`config.mk`:
```
export PLATFORM = asap7
export DESIGN_NAME = sync_fifo_core
export DESIGN_NICKNAME = d
export VERILOG_FILES = /design/src/rtl/fifo_pkg.sv /design/src/rtl/fifo_mem.sv /design/src/rtl/sync_fifo_core.sv
export SDC_FILE = /design/constraint.sdc
export NUM_CORES = 1
export LEC_CHECK = 0
export BUFFER_PORTS_ARGS = -buffer_cell BUFx2_ASAP7_75t_R
export CAP_MARGIN = 20
export CORE_MARGIN = 1
export CORE_UTILIZATION = 60
export CORNER = TC
export CTS_CLUSTER_DIAMETER = 15
export DETAILED_ROUTE_END_ITERATION = 16
export PLACE_DENSITY = 0.79
export SLEW_MARGIN = 40
export SYNTH_ARGS = -nofsm -noshare
export SYNTH_HDL_FRONTEND = slang
export SYNTH_SLANG_ARGS = --single-unit
```
`constraint.sdc`:
```
# times in ps, capacitances in fF
create_clock -name clk -period 615 [get_ports clk]
set_clock_uncertainty 15 [all_clocks]
set_input_delay 123 -clock clk [delete_from_list [all_inputs] [get_ports clk]]
set_output_delay 123 -clock clk [all_outputs]
set_load 1 [all_outputs]
```
`src/rtl/fifo_pkg.sv`:
```
// Shared types and sizing for the 16-entry single-clock FIFO.
// Pointers carry one extra wrap bit above the index.
package fifo_pkg;
  localparam int DATA_WIDTH = 8;
  localparam int DEPTH      = 16;
  localparam int ADDR_WIDTH = $clog2(DEPTH);

  typedef logic [DATA_WIDTH-1:0] data_ty;
  typedef logic [ADDR_WIDTH:0]   ptr_ty;
  typedef logic [ADDR_WIDTH-1:0] addr_ty;

  function automatic addr_ty ptr_idx(input ptr_ty p);
    return p[ADDR_WIDTH-1:0];
  endfunction
endpackage

```
`src/rtl/fifo_mem.sv`:
```
// Register-array storage with one write port and one registered read port; 1-cycle read latency.
// No backpressure here: the caller gates wr_en/rd_en. Only the read register is reset.
module fifo_mem
  import fifo_pkg::*;
(
  input  logic                  clk,
  input  logic                  rst,
  input  logic                  wr_en,
  input  logic [ADDR_WIDTH-1:0] wr_addr,
  input  logic [DATA_WIDTH-1:0] wr_data,
  input  logic                  rd_en,
  input  logic [ADDR_WIDTH-1:0] rd_addr,
  output logic [DATA_WIDTH-1:0] rd_data
);
  data_ty mem_q [DEPTH];
  data_ty rd_data_q;

  always_ff @(posedge clk) begin
    if (wr_en) mem_q[wr_addr] <= wr_data;
  end

  // A same-edge write to rd_addr (full with push+pop) still returns the old word.
  always_ff @(posedge clk or posedge rst) begin
    if (rst) rd_data_q <= '0;
    else if (rd_en) rd_data_q <= mem_q[rd_addr];
  end

  assign rd_data = rd_data_q;
endmodule

```
`src/rtl/sync_fifo_core.sv`:
```
// Single-clock 16-deep FIFO core: pointers, flags and error pulses; data_out lands 1 cycle after an accepted pop.
// Push while full is dropped unless a pop frees the slot; pop while empty is dropped. Both pulse an error flag.
module sync_fifo_core
  import fifo_pkg::*;
(
  input  logic                  clk,
  input  logic                  rst,
  input  logic                  push,
  input  logic [DATA_WIDTH-1:0] data_in,
  input  logic                  pop,
  output logic [DATA_WIDTH-1:0] data_out,
  output logic                  full,
  output logic                  empty,
  output logic [ADDR_WIDTH:0]   count,
  output logic                  overflow,
  output logic                  underflow
);
  ptr_ty wr_ptr_q, wr_ptr_d;
  ptr_ty rd_ptr_q, rd_ptr_d;
  logic  overflow_q, overflow_d;
  logic  underflow_q, underflow_d;
  logic  wr_en, rd_en;

  assign empty = (wr_ptr_q == rd_ptr_q);
  assign full  = (ptr_idx(wr_ptr_q) == ptr_idx(rd_ptr_q)) &&
                 (wr_ptr_q[ADDR_WIDTH] != rd_ptr_q[ADDR_WIDTH]);
  assign count = wr_ptr_q - rd_ptr_q;

  assign wr_en = push & (~full | pop);
  assign rd_en = pop & ~empty;

  always_comb begin
    wr_ptr_d    = wr_ptr_q;
    rd_ptr_d    = rd_ptr_q;
    overflow_d  = push & full & ~pop;
    underflow_d = pop & empty;
    if (wr_en) wr_ptr_d = wr_ptr_q + ptr_ty'(1);
    if (rd_en) rd_ptr_d = rd_ptr_q + ptr_ty'(1);
  end

  always_ff @(posedge clk or posedge rst) begin
    if (rst) begin
      wr_ptr_q    <= '0;
      rd_ptr_q    <= '0;
      overflow_q  <= 1'b0;
      underflow_q <= 1'b0;
    end else begin
      wr_ptr_q    <= wr_ptr_d;
      rd_ptr_q    <= rd_ptr_d;
      overflow_q  <= overflow_d;
      underflow_q <= underflow_d;
    end
  end

  assign overflow  = overflow_q;
  assign underflow = underflow_q;

  fifo_mem u_mem (
    .clk     (clk),
    .rst     (rst),
    .wr_en   (wr_en),
    .wr_addr (ptr_idx(wr_ptr_q)),
    .wr_data (data_in),
    .rd_en   (rd_en),
    .rd_addr (ptr_idx(rd_ptr_q)),
    .rd_data (data_out)
  );
endmodule

```
`asap7_excerpts/config.mk`:
```
# Excerpt of asap7/config.mk
# A value set with ?= is a default, which the design's own settings replace.
export DONT_USE_CELLS          = *x1p*_ASAP7* *xp*_ASAP7*
export DONT_USE_CELLS          += SDF* ICG*
export IO_PLACER_H             ?= M4
export IO_PLACER_V             ?= M5
export MIN_ROUTING_LAYER       ?= M2
export MIN_CLK_ROUTING_LAYER   ?= M4
export MAX_ROUTING_LAYER       ?= M7
```
`asap7_excerpts/tech.lef`:
```
# Excerpt of asap7/lef/asap7_tech_1x_201209.lef
LAYER M1
  TYPE ROUTING ;
  DIRECTION VERTICAL ;
  PITCH 0.036 ;
  WIDTH 0.018 ;
END M1
LAYER M2
  TYPE ROUTING ;
  DIRECTION HORIZONTAL ;
  WIDTH 0.018 ;
  PITCH 0.045 0.036 ;
END M2
LAYER M3
  TYPE ROUTING ;
  DIRECTION VERTICAL ;
  PITCH 0.036 ;
  WIDTH 0.018 ;
END M3
LAYER M4
  TYPE ROUTING ;
  DIRECTION HORIZONTAL ;
  PITCH 0.048 ;
  WIDTH 0.024 ;
END M4
LAYER M5
  TYPE ROUTING ;
  DIRECTION VERTICAL ;
  PITCH 0.048 ;
  WIDTH 0.024 ;
END M5
LAYER M6
  TYPE ROUTING ;
  DIRECTION HORIZONTAL ;
  PITCH 0.064 ;
  WIDTH 0.032 ;
END M6
LAYER M7
  TYPE ROUTING ;
  DIRECTION VERTICAL ;
  PITCH 0.064 ;
  WIDTH 0.032 ;
  TYPE ROUTING ;
  DIRECTION VERTICAL ;
END M7
# Excerpt of asap7/lef/asap7sc7p5t_28_R_1x_220121a.lef
SITE asap7sc7p5t
  CLASS CORE ;
  SIZE 0.054 BY 0.270 ;
END asap7sc7p5t
```
`asap7_excerpts/setRC.tcl`:
```
# Excerpt of asap7/setRC.tcl
# kohm/um and fF/um, for estimates until the routed wires are extracted.
set_layer_rc -layer M2 -resistance 4.62311E-02 -capacitance 1.84542E-01
set_layer_rc -layer M3 -resistance 3.63251E-02 -capacitance 1.53955E-01
set_layer_rc -layer M4 -resistance 2.03083E-02 -capacitance 1.89434E-01
set_layer_rc -layer M5 -resistance 1.93005E-02 -capacitance 1.71593E-01
set_layer_rc -layer M6 -resistance 1.18619E-02 -capacitance 1.76146E-01
set_layer_rc -layer M7 -resistance 1.25311E-02 -capacitance 1.47030E-01
set_wire_rc -signal -resistance 3.23151E-02 -capacitance 1.73323E-01
set_wire_rc -clock -resistance 5.13971E-02 -capacitance 1.44549E-01
```
`asap7_excerpts/cells.lib`:
```
/* An excerpt, not the whole library; the values are those that the flow read. Cells: for some kinds
   of gate, the type with the most total area after synthesis. Some cells of the worst setup path
   after layout are included. Delay tables are given for some arcs of that path, cut to the rows and
   columns near its slews and loads. Of an arc's conditions, only those that set its delay on the
   path are kept. The other tables are samples, cut to their first index points. Units and nominal
   conditions, the same in each file, are given once. Other cells, attributes and tables are
   omitted. */
/* asap7/lib/NLDM/asap7sc7p5t_INVBUF_RVT_TT_nldm_220122.lib.gz */
library (asap7sc7p5t_INVBUF_RVT_TT_nldm_211120) {
  delay_model : table_lookup;
  capacitive_load_unit (1,ff);
  leakage_power_unit : "1pW";
  time_unit : "1ps";
  voltage_unit : "1V";
  nom_temperature : 25;
  nom_voltage : 0.7;
  operating_conditions (PVT_0P7V_25C) {
    process : 1;
    temperature : 25;
    voltage : 0.7;
  }
  lu_table_template (delay_template_7x7_x1) {
    variable_1 : input_net_transition;
    variable_2 : total_output_net_capacitance;
  }
  cell (BUFx2_ASAP7_75t_R) {
    area : 0.0729;
    pin (Y) {
      direction : output;
      function : "A";
      timing () {
        related_pin : "A";
        timing_sense : positive_unate;
        timing_type : combinational;
        cell_fall (delay_template_7x7_x1) {
          index_1 ("5, 10");
          index_2 ("1.44, 2.88");
          values ( \
            "18.469, 21.5177", \
            "20.1543, 23.2247" \
          );
        }
      }
    }
    pin (A) {
      direction : input;
      capacitance : 0.534279;
      rise_capacitance : 0.534279;
      fall_capacitance : 0.53423;
    }
  }
  cell (INVx1_ASAP7_75t_R) {
    area : 0.04374;
    leakage_power () {
      value : 51.1588;
    }
    pin (Y) {
      direction : output;
      function : "!A";
    }
    pin (A) {
      direction : input;
      capacitance : 0.619928;
      rise_capacitance : 0.619928;
      fall_capacitance : 0.619647;
    }
  }
}
/* asap7/lib/NLDM/asap7sc7p5t_OA_RVT_TT_nldm_211120.lib.gz */
library (asap7sc7p5t_OA_RVT_TT_nldm_211120) {
  cell (OA21x2_ASAP7_75t_R) {
    area : 0.10206;
    leakage_power () {
      value : 177.822;
    }
    pin (Y) {
      direction : output;
      function : "(A1 * B) + (A2 * B)";
    }
    pin (A1) {
      direction : input;
      capacitance : 0.554684;
      rise_capacitance : 0.547145;
      fall_capacitance : 0.554684;
    }
    pin (A2) {
      direction : input;
      capacitance : 0.584891;
      rise_capacitance : 0.583924;
      fall_capacitance : 0.584891;
    }
    pin (B) {
      direction : input;
      capacitance : 0.572654;
      rise_capacitance : 0.572654;
      fall_capacitance : 0.565111;
    }
  }
}
/* asap7/lib/NLDM/asap7sc7p5t_SEQ_RVT_TT_nldm_220123.lib */
library (asap7sc7p5t_SEQ_RVT_TT_nldm_220123) {
  lu_table_template (delay_template_7x7) {
    variable_1 : input_net_transition;
    variable_2 : total_output_net_capacitance;
  }
  power_lut_template (passive_power_template_7x1) {
    variable_1 : input_transition_time;
  }
  cell (DFFASRHQNx1_ASAP7_75t_R) {
    area : 0.37908;
    pin (QN) {
      direction : output;
      function : "IQN";
      timing () {
        related_pin : "CLK";
        timing_sense : non_unate;
        timing_type : rising_edge;
        cell_fall (delay_template_7x7) {
          index_1 ("5, 10, 20, 40");
          index_2 ("2.88, 5.76, 11.52, 23.04");
          values ( \
            "67.2161, 80.6453, 102.26, 141.037", \
            "68.9454, 82.3745, 103.994, 142.767", \
            "72.3062, 85.7377, 107.359, 146.133", \
            "77.9739, 91.4094, 113.046, 151.79" \
          );
        }
      }
    }
    pin (CLK) {
      direction : input;
      capacitance : 0.462899;
      rise_capacitance : 0.462899;
      fall_capacitance : 0.461096;
    }
    pin (D) {
      direction : input;
      capacitance : 0.561679;
      rise_capacitance : 0.561679;
      fall_capacitance : 0.558755;
    }
    pin (RESETN) {
      direction : input;
      capacitance : 0.73979;
      rise_capacitance : 0.73979;
      fall_capacitance : 0.737324;
    }
    pin (SETN) {
      direction : input;
      capacitance : 1.07945;
      rise_capacitance : 1.07724;
      fall_capacitance : 1.07945;
    }
    ff (IQN,IQNN) {
      clear : "!SETN";
      clocked_on : "CLK";
      next_state : "!D";
      preset : "!RESETN";
    }
  }
  cell (DFFHQNx1_ASAP7_75t_R) {
    area : 0.2916;
    leakage_power () {
      value : 229.737;
    }
    pin (QN) {
      direction : output;
      function : "IQN";
    }
    pin (CLK) {
      direction : input;
      capacitance : 0.474736;
      rise_capacitance : 0.474467;
      fall_capacitance : 0.474736;
      internal_power () {
        when : "(!D * !QN)";
        fall_power (passive_power_template_7x1) {
          index_1 ("5, 10");
          values ( \
            "0.573837, 0.570405" \
          );
        }
      }
    }
    pin (D) {
      direction : input;
      capacitance : 0.558822;
      rise_capacitance : 0.558822;
      fall_capacitance : 0.555706;
    }
    ff (IQN,IQNN) {
      clocked_on : "CLK";
      next_state : "!D";
    }
  }
}
/* asap7/lib/NLDM/asap7sc7p5t_SIMPLE_RVT_TT_nldm_211120.lib.gz */
library (asap7sc7p5t_SIMPLE_RVT_TT_nldm_211120) {
  lu_table_template (delay_template_7x7_x1) {
    variable_1 : input_net_transition;
    variable_2 : total_output_net_capacitance;
  }
  cell (AND2x2_ASAP7_75t_R) {
    area : 0.08748;
    pin (Y) {
      direction : output;
      function : "(A * B)";
      timing () {
        related_pin : "A";
        timing_sense : positive_unate;
        timing_type : combinational;
        cell_fall (delay_template_7x7_x1) {
          index_1 ("40, 80, 160, 320");
          index_2 ("1.44, 2.88");
          values ( \
            "32.0602, 35.2617", \
            "42.0096, 45.4473", \
            "56.0245, 59.8294", \
            "75.3548, 79.7091" \
          );
        }
      }
    }
    pin (A) {
      direction : input;
      capacitance : 0.483326;
      rise_capacitance : 0.483326;
      fall_capacitance : 0.470103;
    }
    pin (B) {
      direction : input;
      capacitance : 0.526322;
      rise_capacitance : 0.526025;
      fall_capacitance : 0.526322;
    }
  }
  cell (FAx1_ASAP7_75t_R) {
    area : 0.20412;
    pin (CON) {
      direction : output;
      function : "(!A * !B) + (!A * !CI) + (!B * !CI)";
      timing () {
        related_pin : "CI";
        timing_sense : negative_unate;
        timing_type : combinational;
        when : "(!A * B)";
        cell_rise (delay_template_7x7_x1) {
          index_1 ("10, 20");
          index_2 ("1.44, 2.88");
          values ( \
            "25.8776, 37.3081", \
            "28.9828, 40.3977" \
          );
        }
      }
    }
    pin (SN) {
      direction : output;
      function : "(A * B * !CI) + (A * !B * CI) + (!A * B * CI) + (!A * !B * !CI)";
    }
    pin (A) {
      direction : input;
      capacitance : 1.82696;
      rise_capacitance : 1.82329;
      fall_capacitance : 1.82696;
    }
    pin (B) {
      direction : input;
      capacitance : 1.99671;
      rise_capacitance : 1.99586;
      fall_capacitance : 1.99671;
    }
    pin (CI) {
      direction : input;
      capacitance : 1.49446;
      rise_capacitance : 1.4923;
      fall_capacitance : 1.49446;
    }
  }
  cell (MAJx2_ASAP7_75t_R) {
    area : 0.13122;
    pin (Y) {
      direction : output;
      function : "(A * B) + (A * C) + (B * C)";
      timing () {
        related_pin : "C";
        timing_sense : positive_unate;
        timing_type : combinational;
        when : "(A * !B)";
        cell_rise (delay_template_7x7_x1) {
          index_1 ("10, 20, 40, 80, 160");
          index_2 ("1.44, 2.88");
          values ( \
            "24.3646, 28.1007", \
            "26.8897, 30.6036", \
            "31.1481, 34.9184", \
            "37.4861, 41.3613", \
            "46.2544, 50.3454" \
          );
        }
      }
    }
    pin (A) {
      direction : input;
      capacitance : 0.597618;
      rise_capacitance : 0.597254;
      fall_capacitance : 0.597618;
    }
    pin (B) {
      direction : input;
      capacitance : 1.12771;
      rise_capacitance : 1.11877;
      fall_capacitance : 1.12771;
    }
    pin (C) {
      direction : input;
      capacitance : 0.95901;
      rise_capacitance : 0.95901;
      fall_capacitance : 0.958178;
    }
  }
  cell (NAND2x1_ASAP7_75t_R) {
    area : 0.08748;
    leakage_power () {
      value : 91.2355;
    }
    pin (Y) {
      direction : output;
      function : "(!A) + (!B)";
    }
    pin (A) {
      direction : input;
      capacitance : 0.990183;
      rise_capacitance : 0.990183;
      fall_capacitance : 0.953971;
    }
    pin (B) {
      direction : input;
      capacitance : 0.990331;
      rise_capacitance : 0.988843;
      fall_capacitance : 0.990331;
    }
  }
  cell (XNOR2x2_ASAP7_75t_R) {
    area : 0.16038;
    pin (Y) {
      direction : output;
      function : "(A * B) + (!A * !B)";
      timing () {
        related_pin : "B";
        timing_sense : negative_unate;
        timing_type : combinational;
        when : "!A";
        cell_fall (delay_template_7x7_x1) {
          index_1 ("10, 20");
          index_2 ("1.44, 2.88");
          values ( \
            "35.6131, 39.2336", \
            "38.2382, 41.883" \
          );
        }
      }
    }
    pin (A) {
      direction : input;
      capacitance : 0.972655;
      rise_capacitance : 0.968393;
      fall_capacitance : 0.972655;
    }
    pin (B) {
      direction : input;
      capacitance : 0.940348;
      rise_capacitance : 0.940348;
      fall_capacitance : 0.83577;
    }
  }
}
```
The excerpt's cells in the synthesized netlist
{"cell_type": "DFFHQNx1", "count": 128, "area_um2": 37.325}
{"cell_type": "NAND2x1", "count": 199, "area_um2": 17.409}
{"cell_type": "OA21x2", "count": 129, "area_um2": 13.166}
{"cell_type": "DFFASRHQNx1", "count": 20, "area_um2": 7.582}
{"cell_type": "INVx1", "count": 88, "area_um2": 3.849}
{"cell_type": "BUFx2", "count": 37, "area_um2": 2.697}
{"cell_type": "XNOR2x2", "count": 12, "area_um2": 1.925}
{"cell_type": "FAx1", "count": 2, "area_um2": 0.408}
{"cell_type": "MAJx2", "count": 2, "area_um2": 0.262}
{"cell_type": "AND2x2", "count": 1, "area_um2": 0.087}
{"cell_type": "types not in the excerpt (21)", "count": 189, "area_um2": 22.016}
{"cell_type": "total", "count": 807, "area_um2": 106.726}

Cell delays on the worst setup path of the routed design
Loads are pin plus wire capacitance. Wire resistance can move a delay away from a plain table lookup.
{"block": "layout_launch", "path_type": "register -> output", "launch_clk_at_ps": 83.2}
{"cell_type": "DFFASRHQNx1", "pins": "CLK to QN", "edge_in_out": "rise to fall", "input_wire_delay_ps": 0.0, "input_slew_ps": 15.6, "load_fF": 11.39, "cell_delay_ps": 104.5, "out_arrival_ps": 187.7}
{"cell_type": "AND2x2", "pins": "A to Y", "edge_in_out": "fall to fall", "input_wire_delay_ps": 1.9, "input_slew_ps": 96.3, "load_fF": 1.56, "cell_delay_ps": 45.1, "out_arrival_ps": 234.6}
{"cell_type": "FAx1", "pins": "CI to CON", "edge_in_out": "fall to rise", "input_wire_delay_ps": 0.1, "input_slew_ps": 13.3, "load_fF": 2.81, "cell_delay_ps": 37.7, "out_arrival_ps": 272.4}
{"cell_type": "MAJx2", "pins": "C to Y", "edge_in_out": "rise to rise", "input_wire_delay_ps": 0.3, "input_slew_ps": 85.5, "load_fF": 1.01, "cell_delay_ps": 36.9, "out_arrival_ps": 309.6}
{"cell_type": "MAJx2", "pins": "C to Y", "edge_in_out": "rise to rise", "input_wire_delay_ps": 0.1, "input_slew_ps": 12.6, "load_fF": 1.13, "cell_delay_ps": 24.2, "out_arrival_ps": 333.9}
{"cell_type": "XNOR2x2", "pins": "B to Y", "edge_in_out": "rise to fall", "input_wire_delay_ps": 0.1, "input_slew_ps": 12.8, "load_fF": 0.55, "cell_delay_ps": 34.1, "out_arrival_ps": 368.1}
{"cell_type": "BUFx2", "pins": "A to Y", "edge_in_out": "fall to fall", "input_wire_delay_ps": 0.0, "input_slew_ps": 8.9, "load_fF": 1.14, "cell_delay_ps": 19.1, "out_arrival_ps": 387.2}
{"block": "layout_capture", "arrival_time_ps": 387.3, "required_time_ps": 477.0, "path_slack_ps": 89.7}

==> parameters.txt <==
Parameter                              Value

Critical path
  Worst reg2reg path endpoint ... wr_ptr_q[4]
  CP max FO ... 15
  Crit path capture type ... output pin
  WS Path Type ... reg -> out
  First element of the critical path ... wr_ptr_q[0]
  Launching point of the worst reg2reg path ... wr_ptr_q[1]
  Endpoint of the worst setup timing path ... count[4]
  Data required, critical path ... 477 ps
  Worst reg2reg setup slack ... 169 ps
  Depth of the worst register-to-register path ... 4
  Critical path launch point type ... flop
  Data arrival, critical path ... 387 ps

Floorplan
  X dimension of the die ... 15.3 um
  Chip Height ... 15.3 um
  Placeable Area ... 176 um^2
  Full die area ... 235 um^2
  Initial core utilization ... 0.607
  IO Count ... 29
  Total number of placement rows ... 49

Timing
  Slew at the pin closest to its max-slew limit ... 173 ps
  Final critical-path share of the clock period ... 0.854
  RSZ-0062 raised after global routing ... no
  Slew Limit Headroom ... 0.458
  Setup_tns ... 0 ps
  Setup slack after layout ... 89.7 ps
  Time the final worst path needs with I/O delays and setup ... 525 ps
  Final Slew Violations ... 0
  Fmax ... 1900 MHz
  Final-report setup violation count ... 0
  Final Hold Viols ... 0

Routing
  Vias post-DR ... 6,840
  Routed len/inst ... 2.12 um
  # DRC ... 0
  DRT iter0 DRCs ... 196
  Uppermost routed layer ... M5
  Post-Route WL ... 1.94 mm
  Routed length on M2 ... 762 um
  M3 wire length ... 977 um
  Number of iterations in the first detailed-routing pass ... 4
  M4 wire length ... 170 um
  Number of nets still failing antenna checks after routing ... 0
  Via-per-instance ratio ... 7.48

Clocking
  Hold-fix buffers, CTS ... 0
  Clock Sink Count ... 148
  Number of cells upsized or downsized after cts ... 0
  Max clock buf depth ... 2
  CTS H-tree lvls ... 4
  Clock root buffer ... BUFx4_ASAP7_75t_R
  Num CTS Buffers ... 17
  Clock slew seen by the registers of the worst setup and hold paths ... 16 ps
  Total setup buffers inserted after CTS ... 0
  Insertion delay of the later-clocked pin in the worst-skew pair ... 87 ps
  CTS tree ... done

Outcome
  Outcome ... completed

Place
  Final weighted congestion of routability-driven global placement ... 0.581
  HPWL after DPL ... 1.25 mm
  # port buffers ... 28
  Post-placement worst setup slack ... 177 ps

Finish
  # nets final ... 818
  Number of inserted diodes ... 0
  Share of cells above drive strength 1 ... 0.366
  Layout overhead on the synthesized area ... 5.89%

Synth
  Mean instance size in the synthesized netlist ... 0.132 um^2
  Post-synthesis xor/xnor area fraction ... 0.0290
  Main combinational cell family by area after synthesis ... compound AO/OA/AOI/OAI gates
  Synthesized netlist cell count ... 807
  Basic-gate share of the synthesized area counting and, or, nand and nor cells ... 0.193
  Count of warnings emitted by yosys ... 1
  Post-synthesis compound-gate area fraction ... 0.247
  Register bit count reported by yosys ... 148
  Post-synthesis instance area ... 107 um^2
  Post-synthesis cell type count ... 31
  Post-synthesis sequential area ratio ... 0.421
  Adder and majority gate portion of the synthesized area ... 0.00628

Power and ir drop
  Pwr dens ... 15,200 nW/um^2
  Max IR drop VDD ... 4.07 mV
  Static leakage power ... 89.4 nW

Worst hold path
  Class of the tightest hold or removal check ... in -> async

Global route
  Aggregate global-route resource usage ... 0.104
  Maximum number of pins on one net before global-route repair ... 59
  Overflow left after global routing ... 0
  Global-route wire length before repair ... 3.10 mm
  Via count of the first global-routing pass ... 6,145

Flow run
  Number of max-capacitance violations reported ... 0
## layout make-up
class                      instances  area, um^2
inverter                          89        3.92
clock buffer                      25        5.54
clock inverter                     7       0.787
tap                               98        2.86
sequential                       148        44.9
timing repair buffer              34        3.44
fill                             875        62.7
multi-input combinational        494        50.7
tie                               20       0.875
## synth_stat cells
cell / number / area share
XNOR2x2_ASAP7_75t_R: 12 / 0.018
OR5x2_ASAP7_75t_R: 1 / 0.0012
XNOR2x1_ASAP7_75t_R: 1 / 0.0016
BUFx3_ASAP7_75t_R: 14 / 0.011
NAND2x1_ASAP7_75t_R: 199 / 0.16
AND4x1_ASAP7_75t_R: 1 / 0.00096
NAND2x2_ASAP7_75t_R: 1 / 0.0014
XOR2x2_ASAP7_75t_R: 4 / 0.0060
MAJx2_ASAP7_75t_R: 2 / 0.0025
AND3x1_ASAP7_75t_R: 3 / 0.0025
AO21x1_ASAP7_75t_R: 17 / 0.014
DFFASRHQNx1_ASAP7_75t_R: 20 / 0.071
OR2x2_ASAP7_75t_R: 1 / 0.00082
AOI21x1_ASAP7_75t_R: 16 / 0.017
BUFx4f_ASAP7_75t_R: 8 / 0.0087
INVx1_ASAP7_75t_R: 88 / 0.036
BUFx2_ASAP7_75t_R: 37 / 0.025
DFFHQNx1_ASAP7_75t_R: 128 / 0.35
AND5x1_ASAP7_75t_R: 2 / 0.0022
NOR2x1_ASAP7_75t_R: 3 / 0.0025
TIEHIx1_ASAP7_75t_R: 1 / 0.00041
OA33x2_ASAP7_75t_R: 16 / 0.022
XOR2x1_ASAP7_75t_R: 2 / 0.0033
OR5x1_ASAP7_75t_R: 10 / 0.011
OA211x2_ASAP7_75t_R: 64 / 0.070
OR4x1_ASAP7_75t_R: 7 / 0.0067
OA21x2_ASAP7_75t_R: 129 / 0.12
FAx1_ASAP7_75t_R: 2 / 0.0038
AND2x2_ASAP7_75t_R: 1 / 0.00082
INVx2_ASAP7_75t_R: 1 / 0.00055
BUFx6f_ASAP7_75t_R: 16 / 0.022
## power by group
group / leakage [nW] / switching, mW / internal (mW) / total (mW)
Combinational: 47.7 / 0.322 / 0.423 / 0.745
Sequential: 32.6 / 0.128 / 0.537 / 0.665
Clock: 9.06 / 0.115 / 0.195 / 0.310
## flip-flops by register name, summed over array words and instances, names as in the netlist
signal and count:
wr_ptr_q 5, u_mem.rd_data 8, underflow 1, u_mem.mem_q 128
rd_ptr_q 5, overflow 1
## metrics by stage
stage	cells	cell area [um^2]	total power, mW	utilization	hold slack (ps)
floorplan	826	108	1.34	-	41.1
CTS	913	113	1.72	0.641	43.2
finish	915	113	1.72	0.643	34.6
detailed placement	881	106	1.41	0.605	43.6
global placement	879	106	1.38	0.600	43.4
global route	915	113	1.77	0.643	30.8
## kinds of logic (layout without fill, tap and decap cells)
group                    after synthesis  in the layout
AO/OA/AOI/OAI                        242            242
XOR/XNOR                              19             19
adder cells (fa/ha/maj)                4              4
buffers and inverters                164            155
flip-flops                           148            148
other                                  1             20
AND/OR/NAND/NOR                      229            229
## how the worst min path moves through the flow
stage                       endpoint  cells past startpoint  slack [ps]             start
floorplan           u_mem.rd_data[1]                      1          41  u_mem.rd_data[1]
global placement    u_mem.rd_data[1]                      1          43  u_mem.rd_data[1]
detailed placement  u_mem.rd_data[3]                      1          44  u_mem.rd_data[3]
CTS                 u_mem.rd_data[3]                      1          43  u_mem.rd_data[3]
global route                overflow                      2          31               rst
finish                      overflow                      2          35               rst
## placed cells by master, fill, tap and decap left out, types with 12 or more instances in the layout
| cell | netlist | layout |
|---|---|---|
| NAND2x1_ASAP7_75t_R | 199 | 199 |
| OA21x2_ASAP7_75t_R | 129 | 129 |
| DFFHQNx1_ASAP7_75t_R | 128 | 128 |
| INVx1_ASAP7_75t_R | 88 | 87 |
| OA211x2_ASAP7_75t_R | 64 | 64 |
| BUFx2_ASAP7_75t_R | 37 | 31 |
| DFFASRHQNx1_ASAP7_75t_R | 20 | 20 |
| TIEHIx1_ASAP7_75t_R | 1 | 20 |
| AO21x1_ASAP7_75t_R | 17 | 17 |
| BUFx10_ASAP7_75t_R | 0 | 17 |
| OA33x2_ASAP7_75t_R | 16 | 16 |
| AOI21x1_ASAP7_75t_R | 16 | 16 |
| XNOR2x2_ASAP7_75t_R | 12 | 12 |
## critical path, cell delays in order, from the launching register on
cell,delay [ps]
DFFASRHQNx1_ASAP7_75t_R,105
AND2x2_ASAP7_75t_R,45
FAx1_ASAP7_75t_R,38
MAJx2_ASAP7_75t_R,37
MAJx2_ASAP7_75t_R,24
XNOR2x2_ASAP7_75t_R,34
BUFx2_ASAP7_75t_R,19
## metal layers
layer  track usage  vias up
M3           0.211      361
M5          0.0250        0
M2           0.251     3798
M1               -     2645
M6               0        0
M7               0        -
M4          0.0215       36
No activity file was read; power rests on OpenSTA's default activity.
